This run uses the ASAP7 PDK with modified .lib files. The gates' delay, capacitance and power values were changed, so the results differ from those of the original ASAP7. The other PDK files (.lef, .gds, wire RC) are unchanged.

## src/rtl/spi_master.sv

```systemverilog
`default_nettype none
// ============================================================================
//  Module   : spi_master
//  Purpose  : SPI mode-0 initiator issuing 16-bit {rw,addr,data} register frames.
//  Revision : 1.0 - initial release
// ============================================================================
module spi_master #(
    parameter int unsigned CLK_DIV  = 4,
    parameter int unsigned CS_SETUP = 2,
    parameter int unsigned CS_HOLD  = 2,
    parameter int unsigned CS_IDLE  = 4
) (
    input  logic       sys_clk_25m,
    input  logic       sys_rst,
    input  logic       start,
    input  logic       rw,
    input  logic [6:0] addr,
    input  logic [7:0] wr_data,
    output logic       busy,
    output logic       done,
    output logic [7:0] rd_data,
    output logic       spi_clk,
    output logic       spi_cs_n,
    output logic       spi_mosi,
    input  logic       spi_miso
);

    typedef enum logic [2:0] {
        ST_IDLE  = 3'd0,
        ST_SETUP = 3'd1,
        ST_SHIFT = 3'd2,
        ST_HOLD  = 3'd3,
        ST_GAP   = 3'd4
    } state_t;

    // SETUP and HOLD each carry one extra CS-low cycle; GAP is one short because
    // the IDLE cycle following done completes the CS_IDLE high time.
    localparam logic [7:0] C_DIV_LOAD   = 8'(CLK_DIV - 1);
    localparam logic [7:0] C_SETUP_LOAD = 8'(CS_SETUP);
    localparam logic [7:0] C_HOLD_LOAD  = 8'(CS_HOLD);
    localparam logic [7:0] C_GAP_LOAD   = 8'(CS_IDLE - 2);

    state_t      state_q;
    logic [7:0]  cnt_q;
    logic [3:0]  bit_q;
    logic [15:0] shreg_q;
    logic        rd_op_q;
    logic [1:0]  miso_sync_q;
    logic        busy_q;
    logic        done_q;
    logic [7:0]  rd_data_q;
    logic        sck_q;
    logic        cs_n_q;
    logic        mosi_q;

    assign busy     = busy_q;
    assign done     = done_q;
    assign rd_data  = rd_data_q;
    assign spi_clk  = sck_q;
    assign spi_cs_n = cs_n_q;
    assign spi_mosi = mosi_q;

    always_ff @(posedge sys_clk_25m) begin
        if (sys_rst) begin
            state_q     <= ST_IDLE;
            cnt_q       <= 8'h00;
            bit_q       <= 4'h0;
            shreg_q     <= 16'h0000;
            rd_op_q     <= 1'b0;
            miso_sync_q <= 2'b00;
            busy_q      <= 1'b0;
            done_q      <= 1'b0;
            rd_data_q   <= 8'h00;
            sck_q       <= 1'b0;
            cs_n_q      <= 1'b1;
            mosi_q      <= 1'b0;
        end else begin
            miso_sync_q <= {miso_sync_q[0], spi_miso};
            done_q      <= 1'b0;
            case (state_q)
                ST_IDLE: begin
                    if (start) begin
                        shreg_q <= {rw, addr, (rw ? 8'h00 : wr_data)};
                        rd_op_q <= rw;
                        mosi_q  <= rw;
                        cs_n_q  <= 1'b0;
                        busy_q  <= 1'b1;
                        cnt_q   <= C_SETUP_LOAD;
                        state_q <= ST_SETUP;
                    end
                end
                ST_SETUP: begin
                    if (cnt_q == 8'h00) begin
                        mosi_q  <= shreg_q[15];
                        bit_q   <= 4'h0;
                        cnt_q   <= C_DIV_LOAD;
                        state_q <= ST_SHIFT;
                    end else begin
                        cnt_q <= cnt_q - 8'h01;
                    end
                end
                ST_SHIFT: begin
                    if (cnt_q != 8'h00) begin
                        cnt_q <= cnt_q - 8'h01;
                    end else if (!sck_q) begin
                        sck_q <= 1'b1;
                        cnt_q <= C_DIV_LOAD;
                    end else begin
                        // End of high phase: capture MISO and present the next bit.
                        sck_q   <= 1'b0;
                        shreg_q <= {shreg_q[14:0], miso_sync_q[1]};
                        bit_q   <= bit_q + 4'h1;
                        if (bit_q == 4'hF) begin
                            cnt_q   <= C_HOLD_LOAD;
                            state_q <= ST_HOLD;
                        end else begin
                            mosi_q <= shreg_q[14];
                            cnt_q  <= C_DIV_LOAD;
                        end
                    end
                end
                ST_HOLD: begin
                    if (cnt_q == 8'h00) begin
                        cs_n_q  <= 1'b1;
                        mosi_q  <= 1'b0;
                        cnt_q   <= C_GAP_LOAD;
                        state_q <= ST_GAP;
                    end else begin
                        cnt_q <= cnt_q - 8'h01;
                    end
                end
                ST_GAP: begin
                    if (cnt_q == 8'h00) begin
                        done_q  <= 1'b1;
                        busy_q  <= 1'b0;
                        state_q <= ST_IDLE;
                        if (rd_op_q) begin
                            rd_data_q <= shreg_q[7:0];
                        end
                    end else begin
                        cnt_q <= cnt_q - 8'h01;
                    end
                end
                default: begin
                    state_q <= ST_IDLE;
                end
            endcase
        end
    end

endmodule
`default_nettype wire

```

## config.mk

```make
export PLATFORM = asap7
export DESIGN_NAME = spi_master
export DESIGN_NICKNAME = d
export VERILOG_FILES = /design/src/rtl/spi_master.sv
export SDC_FILE = /design/constraint.sdc
export NUM_CORES = 1
export LEC_CHECK = 0
export ABC_AREA = 1
export BUFFER_PORTS_ARGS = -buffer_cell BUFx2_ASAP7_75t_R
export CAP_MARGIN = 10
export CORE_AREA = 1 1 13.7 13.9
export CORNER = WC
export CTS_CLUSTER_DIAMETER = 5
export DETAILED_ROUTE_END_ITERATION = 10
export DIE_AREA = 0 0 14.7 14.9
export GPL_ROUTABILITY_DRIVEN = 0
export PLACE_DENSITY_LB_ADDON = 0.1
export SLEW_MARGIN = 20
export SYNTH_ARGS = -nofsm -noshare
export SYNTH_HDL_FRONTEND = slang
export SYNTH_SLANG_ARGS = --single-unit
export WC_NLDM_LIB_FILES = /design/modified/asap7sc7p5t_AO_RVT_SS_nldm_211120.lib /design/modified/asap7sc7p5t_INVBUF_RVT_SS_nldm_220122.lib /design/modified/asap7sc7p5t_OA_RVT_SS_nldm_211120.lib /design/modified/asap7sc7p5t_SIMPLE_RVT_SS_nldm_211120.lib /design/modified/asap7sc7p5t_SEQ_RVT_SS_nldm_220123.lib
```

## constraint.sdc

```tcl
# times in ps, capacitances in fF
create_clock -name sys_clk_25m -period 719 [get_ports sys_clk_25m]
set_clock_uncertainty 5 [all_clocks]
set_input_delay 143.8 -clock sys_clk_25m [delete_from_list [all_inputs] [get_ports sys_clk_25m]]
set_output_delay 143.8 -clock sys_clk_25m [all_outputs]
set_load 1 [all_outputs]
```

## asap7_excerpts/config.mk

```make
# Excerpt of asap7/config.mk
# A value set with ?= is a default, which the design's own settings replace.
export DONT_USE_CELLS          = *x1p*_ASAP7* *xp*_ASAP7*
export DONT_USE_CELLS          += SDF* ICG*
export PLACE_DENSITY ?= 0.60
export MIN_ROUTING_LAYER       ?= M2
export MIN_CLK_ROUTING_LAYER   ?= M4
export MAX_ROUTING_LAYER       ?= M7
```

## asap7_excerpts/tech.lef

```lef
# Excerpt of asap7/lef/asap7_tech_1x_201209.lef
LAYER M1
  TYPE ROUTING ;
  DIRECTION VERTICAL ;
  PITCH 0.036 ;
  WIDTH 0.018 ;
END M1
LAYER M2
  TYPE ROUTING ;
  DIRECTION HORIZONTAL ;
  WIDTH 0.018 ;
  PITCH 0.045 0.036 ;
END M2
LAYER M3
  TYPE ROUTING ;
  DIRECTION VERTICAL ;
  PITCH 0.036 ;
  WIDTH 0.018 ;
END M3
LAYER M4
  TYPE ROUTING ;
  DIRECTION HORIZONTAL ;
  PITCH 0.048 ;
  WIDTH 0.024 ;
END M4
LAYER M5
  TYPE ROUTING ;
  DIRECTION VERTICAL ;
  PITCH 0.048 ;
  WIDTH 0.024 ;
END M5
LAYER M6
  TYPE ROUTING ;
  DIRECTION HORIZONTAL ;
  PITCH 0.064 ;
  WIDTH 0.032 ;
END M6
LAYER M7
  TYPE ROUTING ;
  DIRECTION VERTICAL ;
  PITCH 0.064 ;
  WIDTH 0.032 ;
  TYPE ROUTING ;
  DIRECTION VERTICAL ;
END M7
# Excerpt of asap7/lef/asap7sc7p5t_28_R_1x_220121a.lef
SITE asap7sc7p5t
  CLASS CORE ;
  SIZE 0.054 BY 0.270 ;
END asap7sc7p5t
```

## asap7_excerpts/setRC.tcl

```tcl
# Excerpt of asap7/setRC.tcl
# Resistance in kohm and capacitance in fF, per um of wire. Final timing uses extracted values instead.
set_layer_rc -layer M2 -resistance 4.62311E-02 -capacitance 1.84542E-01
set_layer_rc -layer M3 -resistance 3.63251E-02 -capacitance 1.53955E-01
set_layer_rc -layer M4 -resistance 2.03083E-02 -capacitance 1.89434E-01
set_layer_rc -layer M5 -resistance 1.93005E-02 -capacitance 1.71593E-01
set_layer_rc -layer M6 -resistance 1.18619E-02 -capacitance 1.76146E-01
set_layer_rc -layer M7 -resistance 1.25311E-02 -capacitance 1.47030E-01
set_wire_rc -signal -resistance 3.23151E-02 -capacitance 1.73323E-01
set_wire_rc -clock -resistance 5.13971E-02 -capacitance 1.44549E-01
```

## asap7_excerpts/modified/cells.lib

```liberty
/* modified .lib (not the original values) */
/* Excerpt of the modified library that the flow read. It holds, for a selection of cell families,
   the type with the most instances after synthesis of the first run. Some cells of the worst setup
   path after layout of the first run are included. Some of that path's arcs have their delay table,
   with only the index points near the path's slews and loads. Further tables are examples, with
   their first few index points only. Units and nominal conditions, the same in each file, are given
   once. Other cells, attributes and tables are omitted. */
/* /design/modified/asap7sc7p5t_AO_RVT_SS_nldm_211120.lib (modified) */
library (asap7sc7p5t_AO_RVT_SS_nldm_211120) {
  delay_model : table_lookup;
  capacitive_load_unit (1,ff);
  leakage_power_unit : "1pW";
  time_unit : "1ps";
  voltage_unit : "1V";
  nom_voltage : 0.63;
  lu_table_template (delay_template_7x7_x1) {
    variable_1 : input_net_transition;
    variable_2 : total_output_net_capacitance;
  }
  cell (AO21x1_ASAP7_75t_R) {
    area : 0.08748;
    leakage_power () {
      value : 1579.61;
    }
    pin (Y) {
      direction : output;
      function : "(A1 * A2) + (B)";
      max_capacitance : 46.08;
      timing () {
        related_pin : "A1";
        timing_sense : positive_unate;
        timing_type : combinational;
        cell_rise (delay_template_7x7_x1) {
          index_1 ("5, 10");
          index_2 ("0.72, 1.44, 2.88");
          values ( \
            "40.2299, 48.7905, 64.5625", \
            "42.2885, 50.8543, 66.624" \
          );
        }
      }
    }
    pin (A1) {
      direction : input;
      capacitance : 0.504216;
      rise_capacitance : 0.504216;
      fall_capacitance : 0.496919;
    }
    pin (A2) {
      direction : input;
      capacitance : 0.517687;
      rise_capacitance : 0.517454;
      fall_capacitance : 0.517687;
    }
    pin (B) {
      direction : input;
      capacitance : 0.518558;
      rise_capacitance : 0.514834;
      fall_capacitance : 0.518558;
    }
  }
}
/* /design/modified/asap7sc7p5t_INVBUF_RVT_SS_nldm_220122.lib (modified) */
library (asap7sc7p5t_INVBUF_RVT_SS_nldm_211120) {
  lu_table_template (delay_template_7x7_x1) {
    variable_1 : input_net_transition;
    variable_2 : total_output_net_capacitance;
  }
  cell (BUFx2_ASAP7_75t_R) {
    area : 0.0729;
    leakage_power () {
      value : 2885.43;
    }
    pin (Y) {
      direction : output;
      function : "A";
      max_capacitance : 92.16;
      timing () {
        related_pin : "A";
        timing_sense : positive_unate;
        timing_type : combinational;
        cell_fall (delay_template_7x7_x1) {
          index_1 ("40, 80");
          index_2 ("11.52, 23.04, 46.08");
          values ( \
            "87.5943, 124.352, 197.532", \
            "103.232, 139.943, 212.409" \
          );
        }
      }
    }
    pin (A) {
      direction : input;
      capacitance : 0.663515;
      rise_capacitance : 0.663515;
      fall_capacitance : 0.663351;
    }
  }
  cell (INVx1_ASAP7_75t_R) {
    area : 0.04374;
    leakage_power () {
      value : 933.449;
    }
    pin (Y) {
      direction : output;
      function : "!A";
      max_capacitance : 46.08;
      timing () {
        related_pin : "A";
        timing_sense : negative_unate;
        timing_type : combinational;
        cell_rise (delay_template_7x7_x1) {
          index_1 ("5, 10");
          index_2 ("0.72, 1.44, 2.88");
          values ( \
            "14.606, 21.4963, 35.1017", \
            "17.2071, 24.1449, 37.7659" \
          );
        }
      }
    }
    pin (A) {
      direction : input;
      capacitance : 0.572978;
      rise_capacitance : 0.572978;
      fall_capacitance : 0.572331;
    }
  }
}
/* /design/modified/asap7sc7p5t_OA_RVT_SS_nldm_211120.lib (modified) */
library (asap7sc7p5t_OA_RVT_SS_nldm_211120) {
  lu_table_template (delay_template_7x7_x1) {
    variable_1 : input_net_transition;
    variable_2 : total_output_net_capacitance;
  }
  cell (OAI21x1_ASAP7_75t_R) {
    area : 0.11664;
    leakage_power () {
      value : 2214.68;
    }
    pin (Y) {
      direction : output;
      function : "(!A1 * !A2) + (!B)";
      max_capacitance : 46.08;
      timing () {
        related_pin : "A2";
        timing_sense : negative_unate;
        timing_type : combinational;
        cell_rise (delay_template_7x7_x1) {
          index_1 ("80, 160");
          index_2 ("0.72, 1.44");
          values ( \
            "42.5005, 52.3726", \
            "53.6348, 65.9243" \
          );
        }
      }
    }
    pin (A1) {
      direction : input;
      capacitance : 1.31615;
      rise_capacitance : 1.31615;
      fall_capacitance : 1.30365;
    }
    pin (A2) {
      direction : input;
      capacitance : 1.11919;
      rise_capacitance : 1.11919;
      fall_capacitance : 1.1168;
    }
    pin (B) {
      direction : input;
      capacitance : 1.49448;
      rise_capacitance : 1.4933;
      fall_capacitance : 1.49448;
    }
  }
}
/* /design/modified/asap7sc7p5t_SIMPLE_RVT_SS_nldm_211120.lib (modified) */
library (asap7sc7p5t_SIMPLE_RVT_SS_nldm_211120) {
  lu_table_template (delay_template_7x7_x1) {
    variable_1 : input_net_transition;
    variable_2 : total_output_net_capacitance;
  }
  power_lut_template (power_template_7x7_x1) {
    variable_1 : input_transition_time;
    variable_2 : total_output_net_capacitance;
  }
  cell (AND2x4_ASAP7_75t_R) {
    area : 0.1458;
    pin (Y) {
      direction : output;
      function : "(A * B)";
      max_capacitance : 184.32;
      timing () {
        related_pin : "B";
        timing_sense : positive_unate;
        timing_type : combinational;
        cell_fall (delay_template_7x7_x1) {
          index_1 ("40, 80, 160");
          index_2 ("5.76, 11.52");
          values ( \
            "41.7948, 49.286", \
            "52.4745, 60.2295", \
            "66.879, 75.011" \
          );
        }
      }
    }
    pin (A) {
      direction : input;
      capacitance : 0.962341;
      rise_capacitance : 0.962341;
      fall_capacitance : 0.942599;
    }
    pin (B) {
      direction : input;
      capacitance : 0.924022;
      rise_capacitance : 0.923477;
      fall_capacitance : 0.924022;
    }
  }
  cell (AND3x1_ASAP7_75t_R) {
    area : 0.08748;
    leakage_power () {
      value : 2005.37;
    }
    pin (Y) {
      direction : output;
      function : "(A * B * C)";
      max_capacitance : 46.08;
      timing () {
        related_pin : "A";
        timing_sense : positive_unate;
        timing_type : combinational;
        cell_fall (delay_template_7x7_x1) {
          index_1 ("20, 40, 80");
          index_2 ("2.88, 5.76");
          values ( \
            "35.0102, 48.3721", \
            "40.7816, 54.1274", \
            "48.4085, 61.947" \
          );
        }
      }
      internal_power () {
        related_pin : "C";
        rise_power (power_template_7x7_x1) {
          index_1 ("5, 10");
          index_2 ("0.72, 1.44");
          values ( \
            "0.0791556, 0.0820971", \
            "0.0772665, 0.0801426" \
          );
        }
      }
    }
    pin (A) {
      direction : input;
      capacitance : 0.554155;
      rise_capacitance : 0.552516;
      fall_capacitance : 0.554155;
    }
    pin (B) {
      direction : input;
      capacitance : 0.516244;
      rise_capacitance : 0.516244;
      fall_capacitance : 0.507004;
    }
    pin (C) {
      direction : input;
      capacitance : 0.515446;
      rise_capacitance : 0.515446;
      fall_capacitance : 0.50442;
    }
  }
  cell (AND3x2_ASAP7_75t_R) {
    area : 0.10206;
    pin (Y) {
      direction : output;
      function : "(A * B * C)";
      max_capacitance : 92.16;
      timing () {
        related_pin : "B";
        timing_sense : positive_unate;
        timing_type : combinational;
        cell_rise (delay_template_7x7_x1) {
          index_1 ("20, 40, 80, 160");
          index_2 ("1.44, 2.88");
          values ( \
            "42.0928, 48.3999", \
            "46.8057, 52.9643", \
            "55.2119, 61.6278", \
            "68.1691, 74.7937" \
          );
        }
      }
    }
    pin (A) {
      direction : input;
      capacitance : 0.553549;
      rise_capacitance : 0.553375;
      fall_capacitance : 0.553549;
    }
    pin (B) {
      direction : input;
      capacitance : 0.514577;
      rise_capacitance : 0.514577;
      fall_capacitance : 0.504963;
    }
    pin (C) {
      direction : input;
      capacitance : 0.547644;
      rise_capacitance : 0.547644;
      fall_capacitance : 0.536951;
    }
  }
  cell (NAND2x1_ASAP7_75t_R) {
    area : 0.08748;
    leakage_power () {
      value : 1132.09;
    }
    pin (Y) {
      direction : output;
      function : "(!A) + (!B)";
      max_capacitance : 46.08;
      timing () {
        related_pin : "A";
        timing_sense : negative_unate;
        timing_type : combinational;
        cell_rise (delay_template_7x7_x1) {
          index_1 ("5, 10");
          index_2 ("0.72, 1.44");
          values ( \
            "23.3991, 30.8186", \
            "25.9693, 33.4526" \
          );
        }
      }
      internal_power () {
        related_pin : "B";
        rise_power (power_template_7x7_x1) {
          index_1 ("5, 10");
          index_2 ("0.72, 1.44");
          values ( \
            "0.286443, 0.295402", \
            "0.274679, 0.285897" \
          );
        }
      }
    }
    pin (A) {
      direction : input;
      capacitance : 0.832409;
      rise_capacitance : 0.832409;
      fall_capacitance : 0.803178;
    }
    pin (B) {
      direction : input;
      capacitance : 0.832;
      rise_capacitance : 0.831917;
      fall_capacitance : 0.832;
    }
  }
  cell (NOR2x1_ASAP7_75t_R) {
    area : 0.08748;
    leakage_power () {
      value : 2137;
    }
    pin (Y) {
      direction : output;
      function : "(!A * !B)";
      max_capacitance : 46.08;
      timing () {
        related_pin : "A";
        timing_sense : negative_unate;
        timing_type : combinational;
        cell_rise (delay_template_7x7_x1) {
          index_1 ("5, 10, 20");
          index_2 ("0.72, 1.44");
          values ( \
            "19.2437, 25.6608", \
            "21.496, 27.9607", \
            "25.395, 31.9081" \
          );
        }
      }
    }
    pin (A) {
      direction : input;
      capacitance : 1.25047;
      rise_capacitance : 1.21441;
      fall_capacitance : 1.25047;
    }
    pin (B) {
      direction : input;
      capacitance : 1.27102;
      rise_capacitance : 1.27102;
      fall_capacitance : 1.26873;
    }
  }
  cell (OR3x1_ASAP7_75t_R) {
    area : 0.08748;
    leakage_power () {
      value : 1069.55;
    }
    pin (Y) {
      direction : output;
      function : "(A) + (B) + (C)";
      max_capacitance : 46.08;
      timing () {
        related_pin : "A";
        timing_sense : positive_unate;
        timing_type : combinational;
        cell_fall (delay_template_7x7_x1) {
          index_1 ("20, 40, 80, 160");
          index_2 ("2.88, 5.76");
          values ( \
            "64.7046, 82.0775", \
            "70.8811, 88.2501", \
            "82.1753, 99.7323", \
            "97.0969, 115.115" \
          );
        }
      }
    }
    pin (A) {
      direction : input;
      capacitance : 0.620572;
      rise_capacitance : 0.620572;
      fall_capacitance : 0.619736;
    }
    pin (B) {
      direction : input;
      capacitance : 0.57732;
      rise_capacitance : 0.569869;
      fall_capacitance : 0.57732;
    }
    pin (C) {
      direction : input;
      capacitance : 0.577909;
      rise_capacitance : 0.567814;
      fall_capacitance : 0.577909;
    }
  }
  cell (XNOR2x2_ASAP7_75t_R) {
    area : 0.16038;
    leakage_power () {
      value : 2328.77;
    }
    pin (Y) {
      direction : output;
      function : "(A * B) + (!A * !B)";
      max_capacitance : 92.16;
      timing () {
        related_pin : "A";
        timing_sense : positive_unate;
        timing_type : combinational;
        when : "B";
        cell_rise (delay_template_7x7_x1) {
          index_1 ("5, 10");
          index_2 ("1.44, 2.88, 5.76");
          values ( \
            "30.6146, 36.2645, 46.0266", \
            "31.8851, 37.5371, 47.3001" \
          );
        }
      }
    }
    pin (A) {
      direction : input;
      capacitance : 0.893169;
      rise_capacitance : 0.892363;
      fall_capacitance : 0.893169;
    }
    pin (B) {
      direction : input;
      capacitance : 0.850203;
      rise_capacitance : 0.850203;
      fall_capacitance : 0.765912;
    }
  }
}
/* /design/modified/asap7sc7p5t_SEQ_RVT_SS_nldm_220123.lib (modified) */
library (asap7sc7p5t_SEQ_RVT_SS_nldm_220123) {
  lu_table_template (delay_template_7x7) {
    variable_1 : input_net_transition;
    variable_2 : total_output_net_capacitance;
  }
  power_lut_template (passive_power_template_7x1) {
    variable_1 : input_transition_time;
  }
  cell (DFFHQNx1_ASAP7_75t_R) {
    area : 0.2916;
    leakage_power () {
      value : 3179.72;
    }
    pin (QN) {
      direction : output;
      function : "IQN";
      max_capacitance : 46.08;
      timing () {
        related_pin : "CLK";
        timing_sense : non_unate;
        timing_type : rising_edge;
        cell_fall (delay_template_7x7) {
          index_1 ("40, 80, 160");
          index_2 ("1.44, 2.88, 5.76, 11.52");
          values ( \
            "153.056, 175.431, 208.016, 261.36", \
            "171.234, 193.599, 226.182, 279.544", \
            "196.684, 219.111, 251.695, 305.117" \
          );
        }
      }
    }
    pin (CLK) {
      direction : input;
      capacitance : 0.455571;
      rise_capacitance : 0.455498;
      fall_capacitance : 0.455571;
      internal_power () {
        when : "(!D * !QN)";
        fall_power (passive_power_template_7x1) {
          index_1 ("5, 10");
          values ( \
            "0.636336, 0.633371" \
          );
        }
      }
    }
    pin (D) {
      direction : input;
      capacitance : 0.535221;
      rise_capacitance : 0.535221;
      fall_capacitance : 0.52903;
    }
    ff (IQN,IQNN) {
      clocked_on : "CLK";
      next_state : "!D";
    }
  }
}
```

The following results are with the modified .lib, not the original.
### Cells and area after synthesis of the first run, for the excerpt's cell types

Instances and area
* NAND2x1: count 52, total area 4.549 um2
* DFFHQNx1: count 47, total area 13.705 um2
* AND3x1: count 37, total area 3.237 um2
* INVx1: count 37, total area 1.618 um2
* AO21x1: count 26, total area 2.274 um2
* OAI21x1: count 21, total area 2.449 um2
* AND3x2: count 10, total area 1.021 um2
* BUFx2: count 8, total area 0.583 um2
* NOR2x1: count 6, total area 0.525 um2
* AND2x4: count 5, total area 0.729 um2
* OR3x1: count 4, total area 0.350 um2
* XNOR2x2: count 3, total area 0.481 um2
* types not in the excerpt (16): count 73, total area 7.917 um2
* all cells: count 329, total area 39.439 um2

### Cell delays on the worst setup path of the routed design of the first run

With extracted wires. A load is pins plus wire; the timer also models wire resistance, so a delay can differ from the table's value at that load.

* kind: reg2reg
* clock arrival at the launching flip-flop: 118.9 ps

Arc by arc
* DFFHQNx1: pins CLK->QN, edges rise->fall, wire delay to the input 0.0 ps, input slew 53.3 ps, output load 4.58 fF, arc delay 200.4 ps
* AND2x4: pins B->Y, edges fall->fall, wire delay to the input 0.5 ps, input slew 126.5 ps, output load 8.76 fF, arc delay 64.5 ps
* AND3x1: pins A->Y, edges fall->fall, wire delay to the input 0.6 ps, input slew 32.9 ps, output load 3.58 fF, arc delay 41.8 ps
* OR3x1: pins A->Y, edges fall->fall, wire delay to the input 0.4 ps, input slew 40.2 ps, output load 3.32 fF, arc delay 73.4 ps
* BUFx2: pins A->Y, edges fall->fall, wire delay to the input 0.2 ps, input slew 52.3 ps, output load 21.17 fF, arc delay 121.2 ps
* OAI21x1: pins A2->Y, edges fall->rise, wire delay to the input 3.6 ps, input slew 157.5 ps, output load 0.56 fF, arc delay 50.5 ps
* AND3x2: pins B->Y, edges rise->rise, wire delay to the input 0.0 ps, input slew 75.9 ps, output load 0.75 fF, arc delay 51.3 ps

* data arrival time: 727.5 ps
* required time: 806.6 ps
* path slack: 79.2 ps

The following results are with the modified .lib, not the original.
==> results.md, run 1 <==
- Reg clk slew, reported paths: 59 ps
- Worst skew pair latency: 124 ps
- Critical R2R Launch: state_q[2]$_SDFFE_PP0P_
- Peak VDD IR: 1.37 mV
- Max Slew Vio Count: 0
- Startpoint types: flip-flop
- Root Buffer: BUFx4
- TritonCTS Buffers: 5
- Nets: 383
- Tightest Hold Check Type: input port to flip-flop
- Cell area after synthesis: 39.4 um2
- Fmax: 1560 MHz
- Period utilization: 89.0%
- CTS tree: built
- DRC: 0
- Antenna fix cells: 0
- Largest family of logic cells by synthesized area: simple AND/OR/NAND/NOR gates
- Average size of a mapped cell: 0.120 um2
- Design Area, Final: 44.7 um2
- Mapped Nets: 349
- IO Count: 33
- Final count of hold timing violations: 0
- Die area: 219 um2
- Setup TNS: 0 ps
- DRT iter0 DRCs: 33
- Cells after synthesis: 329
- Final setup viols: 0
- Port Buffers: 32
- Final ANT Viol Nets: 0
- Tot GR Track Use: 4.82%
- Die X: 14.7 um
- Hold WS: 22.0 ps
- Crit end category: flip-flop
- H-tree Lvls: 2
- Vias in the first global route: 2633
- R2R cell count: 6
- Status: finished, final reports clean
- Distinct cells, synth: 28
- Hold EP: miso_sync_q[0]$_SDFF_PP0_
- Clock sink total: 47
- Slew @ Worst Pin: 243 ps
- WL final: 829 um
- HP Start: spi_miso
- Rows: 47
- Minimum clock period: 640 ps
- Worst Path Max Fanout: 16
- Slew HR: 24.0%
- Via Count: 2676
- Max stage delay on crit path: 200 ps
- Core ar.: 160 um2
- Via/cell ratio: 5.84
- Hold path cells: 2
- Bufs on Longest Clock Path: 2
- Post-DP Area: 43.8 um2
- RSZ-0062 raised after global routing: false
- Routed len/inst: 1.81 um
- Reg-to-reg endpoint: shreg_q[8]$_SDFFE_PP0P_
- Die Y: 14.9 um
- First-pass GRT wire length: 1310 um
- CTS Hold Buffers Added: 0
- Share of layout cells above drive strength 1: 31.3%
- Setup slack, reg-to-reg: 79 ps
- Post-DP HPWL: 622 um
- Remaining Overflow, GRT: 0
- Simple-gate share of the synthesized area: 32.3%
- Worst EP required: 807 ps
- Largest net degree at the start of global routing: 25
- Lkg Pwr: 595 nW
- Seq/Total Area, Yosys: 34.8%
- Warnings from Yosys: 1
- Synthesis-to-finish area growth: 13.5%
- Crit-path cells: AND2x4 > AND3x1 > OR3x1 > BUFx2 > OAI21x1 > AND3x2
- First drt pass iteration count: 3
- #FFs+latches synth: 47
- Critical path class: flip-flop to flip-flop
- Compound-cell area share of the yosys netlist: 22.4%
- Number of post-CTS setup repair buffers: 0
- CP max-delay cell: DFFHQNx1
- WP data arrival: 727 ps
- Adder-cell share of the synthesized area: 0%
- Post-synthesis xor/xnor area fraction: 2.03%
- Initial Util: 24.6%
- Max cap viols: 0
- Post-CTS sizing: 0
- Pwr dens: 9080 mW/mm2
-- cells in the mapped netlist --
library cell / number / share of area, %
XNOR2x2: 3 / 1.2
OA21x2: 17 / 4.4
INVx3: 1 / 0.18
OA22x2: 1 / 0.37
OR4x1: 1 / 0.26
NOR2x1: 6 / 1.3
NAND3x1: 1 / 0.41
INVx2: 1 / 0.15
AND2x2: 19 / 4.2
AND2x4: 5 / 1.8
BUFx2: 8 / 1.5
BUFx6f: 4 / 1.5
DFFHQNx1: 47 / 35
BUFx3: 2 / 0.44
XOR2x2: 2 / 0.81
OA211x2: 1 / 0.30
INVx1: 37 / 4.1
OR2x2: 2 / 0.44
OAI21x1: 21 / 6.2
AOI21x1: 18 / 5.3
BUFx12f: 1 / 0.67
NOR2x2: 1 / 0.37
AND4x1: 1 / 0.26
AO21x1: 26 / 5.8
NAND2x1: 52 / 12
AND3x1: 37 / 8.2
OR3x1: 4 / 0.89
AND3x2: 10 / 2.6
-- layout by cell type, fill, tap and decap left out --
cell type / Yosys / routed
INVx2: 1 / 2
BUFx3: 2 / 2
AND2x2: 19 / 19
INVx3: 1 / 2
NOR2x2: 1 / 1
AND3x2: 10 / 10
BUFx2: 8 / 39
OA211x2: 1 / 1
NOR2x1: 6 / 6
AND3x1: 37 / 37
AND2x4: 5 / 5
NAND3x1: 1 / 1
AND4x1: 1 / 1
AO21x1: 26 / 26
CKINVDCx5p33: 0 / 1
XOR2x2: 2 / 2
OA21x2: 17 / 17
AOI21x1: 18 / 18
NAND2x1: 52 / 52
OR3x1: 4 / 4
OAI21x1: 21 / 21
INVx1: 37 / 36
XNOR2x2: 3 / 3
OA22x2: 1 / 1
BUFx6f: 4 / 1
DFFHQNx1: 47 / 47
OR4x1: 1 / 1
OR2x2: 2 / 2
INVx4: 0 / 1
BUFx4: 0 / 5
-- cell families after synthesis --
| group | count (synthesis) |
|---|---|
| AO/OA/AOI/OAI | 84 |
| buffers and inverters | 54 |
| XOR/XNOR | 5 |
| AND/OR/NAND/NOR | 139 |
| flip-flops | 47 |
-- power by group --
| group | total [mW] | switching, mW | leakage [nW] | internal, mW |
|---|---|---|---|---|
| sequential | 0.147 | 0.0164 | 128 | 0.131 |
| clock | 0.0360 | 0.0231 | 18.4 | 0.0129 |
| combinational | 0.223 | 0.107 | 448 | 0.116 |
| total | 0.406 | 0.146 | 595 | 0.260 |
-- critical path: cells and delay by family, from the launching register on --
| kind | cells | cell delay [ps] |
|---|---|---|
| AND/OR/NAND/NOR | 4 | 231 |
| flip-flops | 1 | 200 |
| AO/OA/AOI/OAI | 1 | 50 |
| buffers and inverters | 1 | 121 |
-- worst max path at each step --
stage                                  startpoint  cells after the start                  endpoint  slack, ps
final                     state_q[2]$_SDFFE_PP0P_                      6   shreg_q[8]$_SDFFE_PP0P_         79
after global routing        cnt_q[2]$_SDFFE_PP0P_                      7   shreg_q[8]$_SDFFE_PP0P_         56
after CTS                 state_q[2]$_SDFFE_PP0P_                      6  shreg_q[14]$_SDFFE_PP0P_         80
after detailed placement  state_q[2]$_SDFFE_PP0P_                      6  shreg_q[14]$_SDFFE_PP0P_         84
after global placement    state_q[2]$_SDFFE_PP0P_                      6   shreg_q[9]$_SDFFE_PP0P_         91
after floorplan           state_q[1]$_SDFFE_PP0P_                      8   shreg_q[5]$_SDFFE_PP0P_         82
-- flip-flops by register name, indices dropped and copies added, names as in the netlist --
register	count
shreg_q	16
cnt_q	8
rd_data	8
bit_q	4
state_q	3
miso_sync_q	2
busy	1
done	1
rd_op_q	1
spi_clk	1
spi_cs_n	1
spi_mosi	1
-- routing by layer --
metal,part of all wire (%),global-route usage [%],wire length [um],vias to the layer above
M1,-,-,-,1142
M2,47,11.4,386,1428
M3,45,8.93,373,78
M4,4.6,1.58,38,28
M5,3.6,1.67,30,0
M6,0,0,0,0
M7,0,0,0,-
-- metrics by stage --
stage	worst slack (ps)	total power [mW]	instances	utilization [%]
finish	79.2	0.406	458	27.9
global route	56.0	0.424	458	27.9
CTS	80.0	0.410	458	27.9
detailed placement	84.2	0.376	450	27.3
global placement	91.0	0.377	447	27.1
floorplan	81.5	0.357	329	-
-- area by class of cell --
class,count,area (um2)
timing repair buffer,42,3.16
clock buffer,5,0.510
tap,94,2.74
sequential,47,13.7
inverter,39,1.76
clock inverter,3,0.481
fill,750,116
multi-input combinational,228,22.4
No activity file was read; power rests on OpenSTA's default activity.
==> run 2: changes to the inputs <==
clock period = 825 ps   (was 719 ps; I/O delays follow)
The following results are with the modified .lib, not the original.
==> results.md, run 2 (synthesized netlist as in run 1, its figures left out) <==
- Status: finished, final reports clean
- Routed len/inst: 1.79 um (-1.1%)
- CTS Hold Buffers Added: 0 (unchanged)
- Nets: 377 (-1.6%)
- Lkg Pwr: 582 nW (-2.1%)
- Commonest non-fill, non-tap cell in the layout: NAND2x1
- TritonCTS Buffers: 5 (unchanged)
- Max Slew Vio Count: 0 (unchanged)
- Max stage delay on crit path: 186 ps (-15 ps)
- WL final: 809 um (-2.4%)
- Crit end category: flip-flop
- Synthesis-to-finish area growth: 11.8%
- Worst Path Max Fanout: 17 (+1)
- Final setup viols: 0 (unchanged)
- Setup ws final: 118 ps (+38.6 ps)
- First drt pass iteration count: 3 (unchanged)
- Slew @ Worst Pin: 224 ps (-19.2 ps)
- NetSw: 0.125 mW (-14%)
- Via/cell ratio: 5.90 (+1.1%)
- Max FFs per register: 16 (unchanged)
- Rows: 47 (unchanged)
- Clock power share: 9.2% (+0.4 points)
- Startpoint types: flip-flop
- Bufs on Longest Clock Path: 2 (unchanged)
- Worst skew pair latency: 119 ps (-5 ps)
- Fmax: 1410 MHz (-9.5%)
- Switching part of the total: 35.4% (-0.54 points)
- Filler cells: 769 (+2.5%)
- Largest Register: shreg_q
- DRC: 0 (unchanged)
- RSZ-0062 raised after global routing: false
- WP data arrival: 792 ps (+65 ps)
- Tot GR Track Use: 4.80% (-0.019 points)
- Pre-CTS setup slack: 130 ps (+45.8 ps)
- First-pass GRT wire length: 1320 um (+0.53%)
- Antenna fix cells: 0 (unchanged)
- Int Pwr: 0.228 mW (-12%)
- Vias in the first global route: 2674 (+1.6%)
- Number of post-CTS setup repair buffers: 0 (unchanged)
- DRT iter0 DRCs: 43 (+30%)
- Reg clk slew, reported paths: 57 ps (about the same)
- CP max-delay cell: DFFHQNx1
- Die Y: 14.9 um (unchanged)
- Share of layout cells above drive strength 1: 30.2% (-1.2 points)
- Port Buffers: 32 (unchanged)
- Largest net degree at the start of global routing: 25 (unchanged)
- Slew HR: 30.0% (+6.0 points)
- Minimum clock period: 707 ps (+67.4 ps)
- Initial Util: 24.6% (unchanged)
- Total power: 0.354 mW (-13%)
- Peak VDD IR: 1.27 mV (-7.6%)
- Period utilization: 85.7% (-3.3 points)
- Root Buffer: BUFx4
- Post-CTS sizing: 0 (unchanged)
- Via Count: 2669 (-0.26%)
- Tightest Hold Check Type: input port to flip-flop
- Design Area, Final: 44.1 um2 (-1.5%)
- Worst EP required: 910 ps (+104 ps)
- Critical path class: flip-flop to flip-flop
- Clock sink total: 47 (unchanged)
- Most frequent cells in the layout: NAND2x1 (52), DFFHQNx1 (47), AND3x1 (37)
- Final count of hold timing violations: 0 (unchanged)
- Crit-path cells: AND2x4 > AND2x4 > NAND2x1 > AND2x4 > NOR2x2 > NAND2x1 > AND3x2
- CTS tree: built
- Post-DP Area: 43.2 um2 (-1.2%)
- CP dominant cell by count: AND2x4
- Reg area: 13.7 um2 (unchanged)
- Die X: 14.7 um (unchanged)
- Remaining Overflow, GRT: 0 (unchanged)
- Sequential Power Share: 36.7% (+0.5 points)
- Post-DP HPWL: 608 um (-2.2%)
- Setup TNS: 0 ps (unchanged)
- R2R cell count: 7 (+1)
- Hold path cells: 2 (unchanged)
- Final ANT Viol Nets: 0 (unchanged)
- Pwr dens: 8020 mW/mm2 (-12%)
- Hold WS: 45.8 ps (+23.7 ps)
- Multi-input gate area: 22.4 um2 (unchanged)
- Die area: 219 um2 (unchanged)
- H-tree Lvls: 2 (unchanged)
- Combinational share of power: 54.1% (-0.9 points)
- IO Count: 33 (unchanged)
- Max cap viols: 0 (unchanged)
- Core ar.: 160 um2 (unchanged)
==> run 2: cell count changes in the layout (fill, tap and decap cells not counted) <==
cell	previous run	this run
BUFx2	39	36
BUFx3	2	0
BUFx6f	1	0
BUFx8	0	1
CKINVDCx5p33	1	0
INVx3	2	1
INVx5	0	1
==> run 2: worst max-delay path, delay by kind of cell (launching register included) <==
family	cells	cell delay (ps)
simple gates	7	480
flops	1	185
==> run 2: worst paths after layout <==
kind | to | start | slack [ps]
worst max-delay path | shreg_q[7]$_SDFFE_PP0P_ | cnt_q[0]$_SDFFE_PP0P_ | 118
worst min register to register | miso_sync_q[1]$_SDFF_PP0_ | miso_sync_q[0]$_SDFF_PP0_ | 128
worst min-delay path | miso_sync_q[0]$_SDFF_PP0_ | spi_miso | 46
worst max register to register | shreg_q[7]$_SDFFE_PP0P_ | cnt_q[0]$_SDFFE_PP0P_ | 118
==> run 2: metal layers <==
| metal | global-route usage, % | wire (um) | up-vias |
|---|---|---|---|
| M4 | 1.73 | 43 | 27 |
| M7 | 0 | 0 | - |
| M6 | 0 | 0 | 0 |
| M5 | 1.67 | 30 | 0 |
| M3 | 8.92 | 372 | 82 |
| M1 | - | - | 1130 |
| M2 | 11.2 | 363 | 1430 |
==> run 2: stage by stage <==
step,util (%),cells
floorplan,-,329
global placement,27.0,444
detailed placement,27.0,444
CTS,27.5,452
global route,27.5,452
finish,27.5,452
==> run 2: area by class of cell <==
cell class                 instances  area share [%]
multi-input combinational        228            50.8
sequential                        47            31.1
tap                               94            6.22
timing repair buffer              36            5.95
inverter                          39            4.00
clock buffer                       6            1.55
clock inverter                     2           0.430
==> run 2: power by group through the flow <==
stage / logic (mW) / registers (mW) / clock network, mW
4_1_cts: 0.193 / 0.130 / 0.0342
5_1_grt: 0.202 / 0.131 / 0.0359
6_report: 0.191 / 0.130 / 0.0326
3_3_place_gp: 0.193 / 0.134 / 0
2_1_floorplan: 0.181 / 0.130 / 0
3_5_place_dp: 0.193 / 0.133 / 0
==> run 3: changes to the inputs <==
ABC_AREA = unset   (was 1)
CORE_AREA = 1 1 13.1 13.3   (was 1 1 13.7 13.9)
DIE_AREA = 0 0 14.1 14.3   (was 0 0 14.7 14.9)
The following results are with the modified .lib, not the original.
==> results.md, run 3 <==
- Design Area, Final: 40.7 um2 (-7.7%)
- Tot GR Track Use: 4.70% (-0.10 points)
- Most frequent cell after synthesis: DFFHQNx1
- Minimum clock period: 746 ps (+38.8 ps)
- Final setup viols: 0 (unchanged)
- Number of post-CTS setup repair buffers: 0 (unchanged)
- Slew @ Worst Pin: 208 ps (-16.4 ps)
- Most area-consuming cells after synthesis: DFFHQNx1 (38%), OA211x2 (11%), AOI211x1 (8.8%)
- Commonest non-fill, non-tap cell in the layout: DFFHQNx1
- Die area: 202 um2 (-7.9%)
- Lkg Pwr: 526 nW (-9.7%)
- Port Buffers: 32 (unchanged)
- Reg clk slew, reported paths: 58 ps (about the same)
- Post-DP HPWL: 525 um (-14%)
- Adder-cell share of the synthesized area: 0% (unchanged)
- RSZ-0062 raised after global routing: false
- Routed len/inst: 1.89 um (+5.4%)
- Compound-cell area share of the yosys netlist: 30.6% (+8.3 points)
- Vias in the first global route: 2384 (-11%)
- Die X: 14.1 um (-4.1%)
- WL final: 743 um (-8.2%)
- WP data arrival: 815 ps (+23 ps)
- Tightest Hold Check Type: input port to flip-flop
- Top cells by count, synth: DFFHQNx1 (47), INVx1 (35), OA211x2 (35)
- Root Buffer: BUFx4
- CTS Hold Buffers Added: 0 (unchanged)
- CTS tree: built
- Slew HR: 35.1% (+5.1 points)
- Via/cell ratio: 6.26 (+6.1%)
- Critical path class: flip-flop to flip-flop
- Rows: 45 (-4.3%)
- M2 Resource Use GR: 10.8% (-0.38 points)
- Most Crowded Layer GR: M2
- Worst EP required: 894 ps (-16 ps)
- Pwr dens: 7260 mW/mm2 (-9.4%)
- #FFs+latches synth: 47 (unchanged)
- Remaining Overflow, GRT: 0 (unchanged)
- Bufs on Longest Clock Path: 2 (unchanged)
- Max cap viols: 0 (unchanged)
- Status: finished, final reports clean
- Synthesis-to-finish area growth: 13.3%
- Average size of a mapped cell: 0.131 um2 (+9.7%)
- Multi-input gate area: 18.5 um2 (-17%)
- Die Y: 14.3 um (-4.0%)
- Mapped Nets: 293 (-16%)
- Max Slew Vio Count: 0 (unchanged)
- Largest net degree at the start of global routing: 30 (+20%)
- Startpoint types: flip-flop
- Main flop type after synthesis: DFFHQNx1
- Initial Util: 24.5% (-0.061 points)
- GR Util M3: 8.44% (-0.48 points)
- M4 usage: 1.82% (+0.090 points)
- Final ANT Viol Nets: 0 (unchanged)
- Cells after synthesis: 273 (-17%)
- Reg area: 13.7 um2 (unchanged)
- Largest family of logic cells by synthesized area: compound AO/OA/AOI/OAI gates
- Peak VDD IR: 1.71 mV (+35%)
- Post-DP Area: 39.8 um2 (-7.9%)
- Post-synthesis xor/xnor area fraction: 0.447% (-1.6 points)
- Yosys top cell by area: DFFHQNx1
- Most frequent cells in the layout: DFFHQNx1 (47), BUFx2 (43), OA211x2 (35)
- Largest Register: shreg_q
- Filler cells: 664 (-14%)
- Share of layout cells above drive strength 1: 38.5% (+8.3 points)
- Warnings from Yosys: 1 (unchanged)
- Core ar.: 146 um2 (-8.8%)
- Ys async rst share: 0% (unchanged)
- Worst skew pair latency: 122 ps (+3 ps)
- Antenna fix cells: 0 (unchanged)
- Synth top area share: 38.2% (+3.4 points)
- Nets: 323 (-14%)
- Seq/Total Area, Yosys: 38.2% (+3.4 points)
- Worst Path Max Fanout: 16 (-1)
- Max FFs per register: 16 (unchanged)
- Post-CTS sizing: 0 (unchanged)
- Distinct cells, synth: 32 (+14%)
- Period utilization: 90.4% (+4.7 points)
- First-pass GRT wire length: 1180 um (-10%)
- TritonCTS Buffers: 5 (unchanged)
- IO Count: 33 (unchanged)
- Fmax: 1340 MHz (-5.2%)
- Simple-gate share of the synthesized area: 20.5% (-12 points)
- Via Count: 2468 (-7.5%)
- Crit end category: flip-flop
- DRC: 0 (unchanged)
- H-tree Lvls: 2 (unchanged)
- Cell area after synthesis: 35.9 um2 (-9.0%)
- First drt pass iteration count: 4 (+1)
- Final count of hold timing violations: 0 (unchanged)
- Clock sink total: 47 (unchanged)
- Setup TNS: 0 ps (unchanged)
- DRT iter0 DRCs: 48 (+12%)
- Total power: 0.295 mW (-16%)
run 3: cell count changes after synthesis, sizes merged, moves of 15 or more:
cell,before,now
AND3,47,8
OAI21,21,3
OA211,1,35
AOI211,0,18
NAND2,52,31
AND2,24,8
AO21,26,11
run 3: cell families (layout without fill, tap and decap cells):
logic type             after synthesis  count (layout)
AO/OA/AOI/OAI                       86              86
XOR/XNOR                             1               1
AND/OR/NAND/NOR                     81              81
flip-flops                          47              47
buffers and inverters               58              89
run 3: per-stage QoR:
stage | hold slack, ps | setup WS (ps) | instances | util [%]
final | 41.6 | 78.9 | 394 | 27.8
after global routing | 30.0 | 61.5 | 394 | 27.8
after CTS | 35.2 | 80.3 | 394 | 27.8
after detailed placement | 131 | 94.8 | 386 | 27.2
after global placement | 128 | 96.1 | 386 | 27.2
after floorplan | 126 | 161 | 273 | -
run 3: metal layers:
layer	routed length (um)	part of all wire, %
M7	0	0
M6	0	0
M5	33	4.4
M4	46	6.2
M3	339	46
M2	323	43
run 3: layout make-up:
cell class | count | area share [%]
clock buffer | 6 | 1.68
inverter | 36 | 3.94
clock inverter | 2 | 0.466
multi-input combinational | 168 | 45.6
tap | 90 | 6.45
sequential | 47 | 33.7
timing repair buffer | 45 | 8.21
run 3: where the power goes:
group | switching, mW | leakage [nW] | internal [mW]
logic | 0.0666 | 376 | 0.0675
registers | 0.0148 | 128 | 0.113
clock network | 0.0194 | 21.9 | 0.0140
total | 0.101 | 526 | 0.194
run 3: worst max-delay path, cell delays in order (launching register included):
cell	delay, ps
DFFHQNx1	226
NOR2x2	69
OR3x2	85
OA211x2	144
OA211x2	128
AOI211x1	42
run 3: path summary, 6_finish.rpt:
| kind | startpoint | endpoint | slack [ps] | cells past startpoint |
|---|---|---|---|---|
| max reg2reg | state_q[1]$_SDFFE_PP0P_ | shreg_q[10]$_SDFFE_PP0P_ | 79 | 5 |
| min reg2reg | miso_sync_q[0]$_SDFF_PP0_ | miso_sync_q[1]$_SDFF_PP0_ | 130 | 1 |
| max | state_q[1]$_SDFFE_PP0P_ | shreg_q[10]$_SDFFE_PP0P_ | 79 | 5 |
| min | spi_miso | miso_sync_q[0]$_SDFF_PP0_ | 42 | 2 |
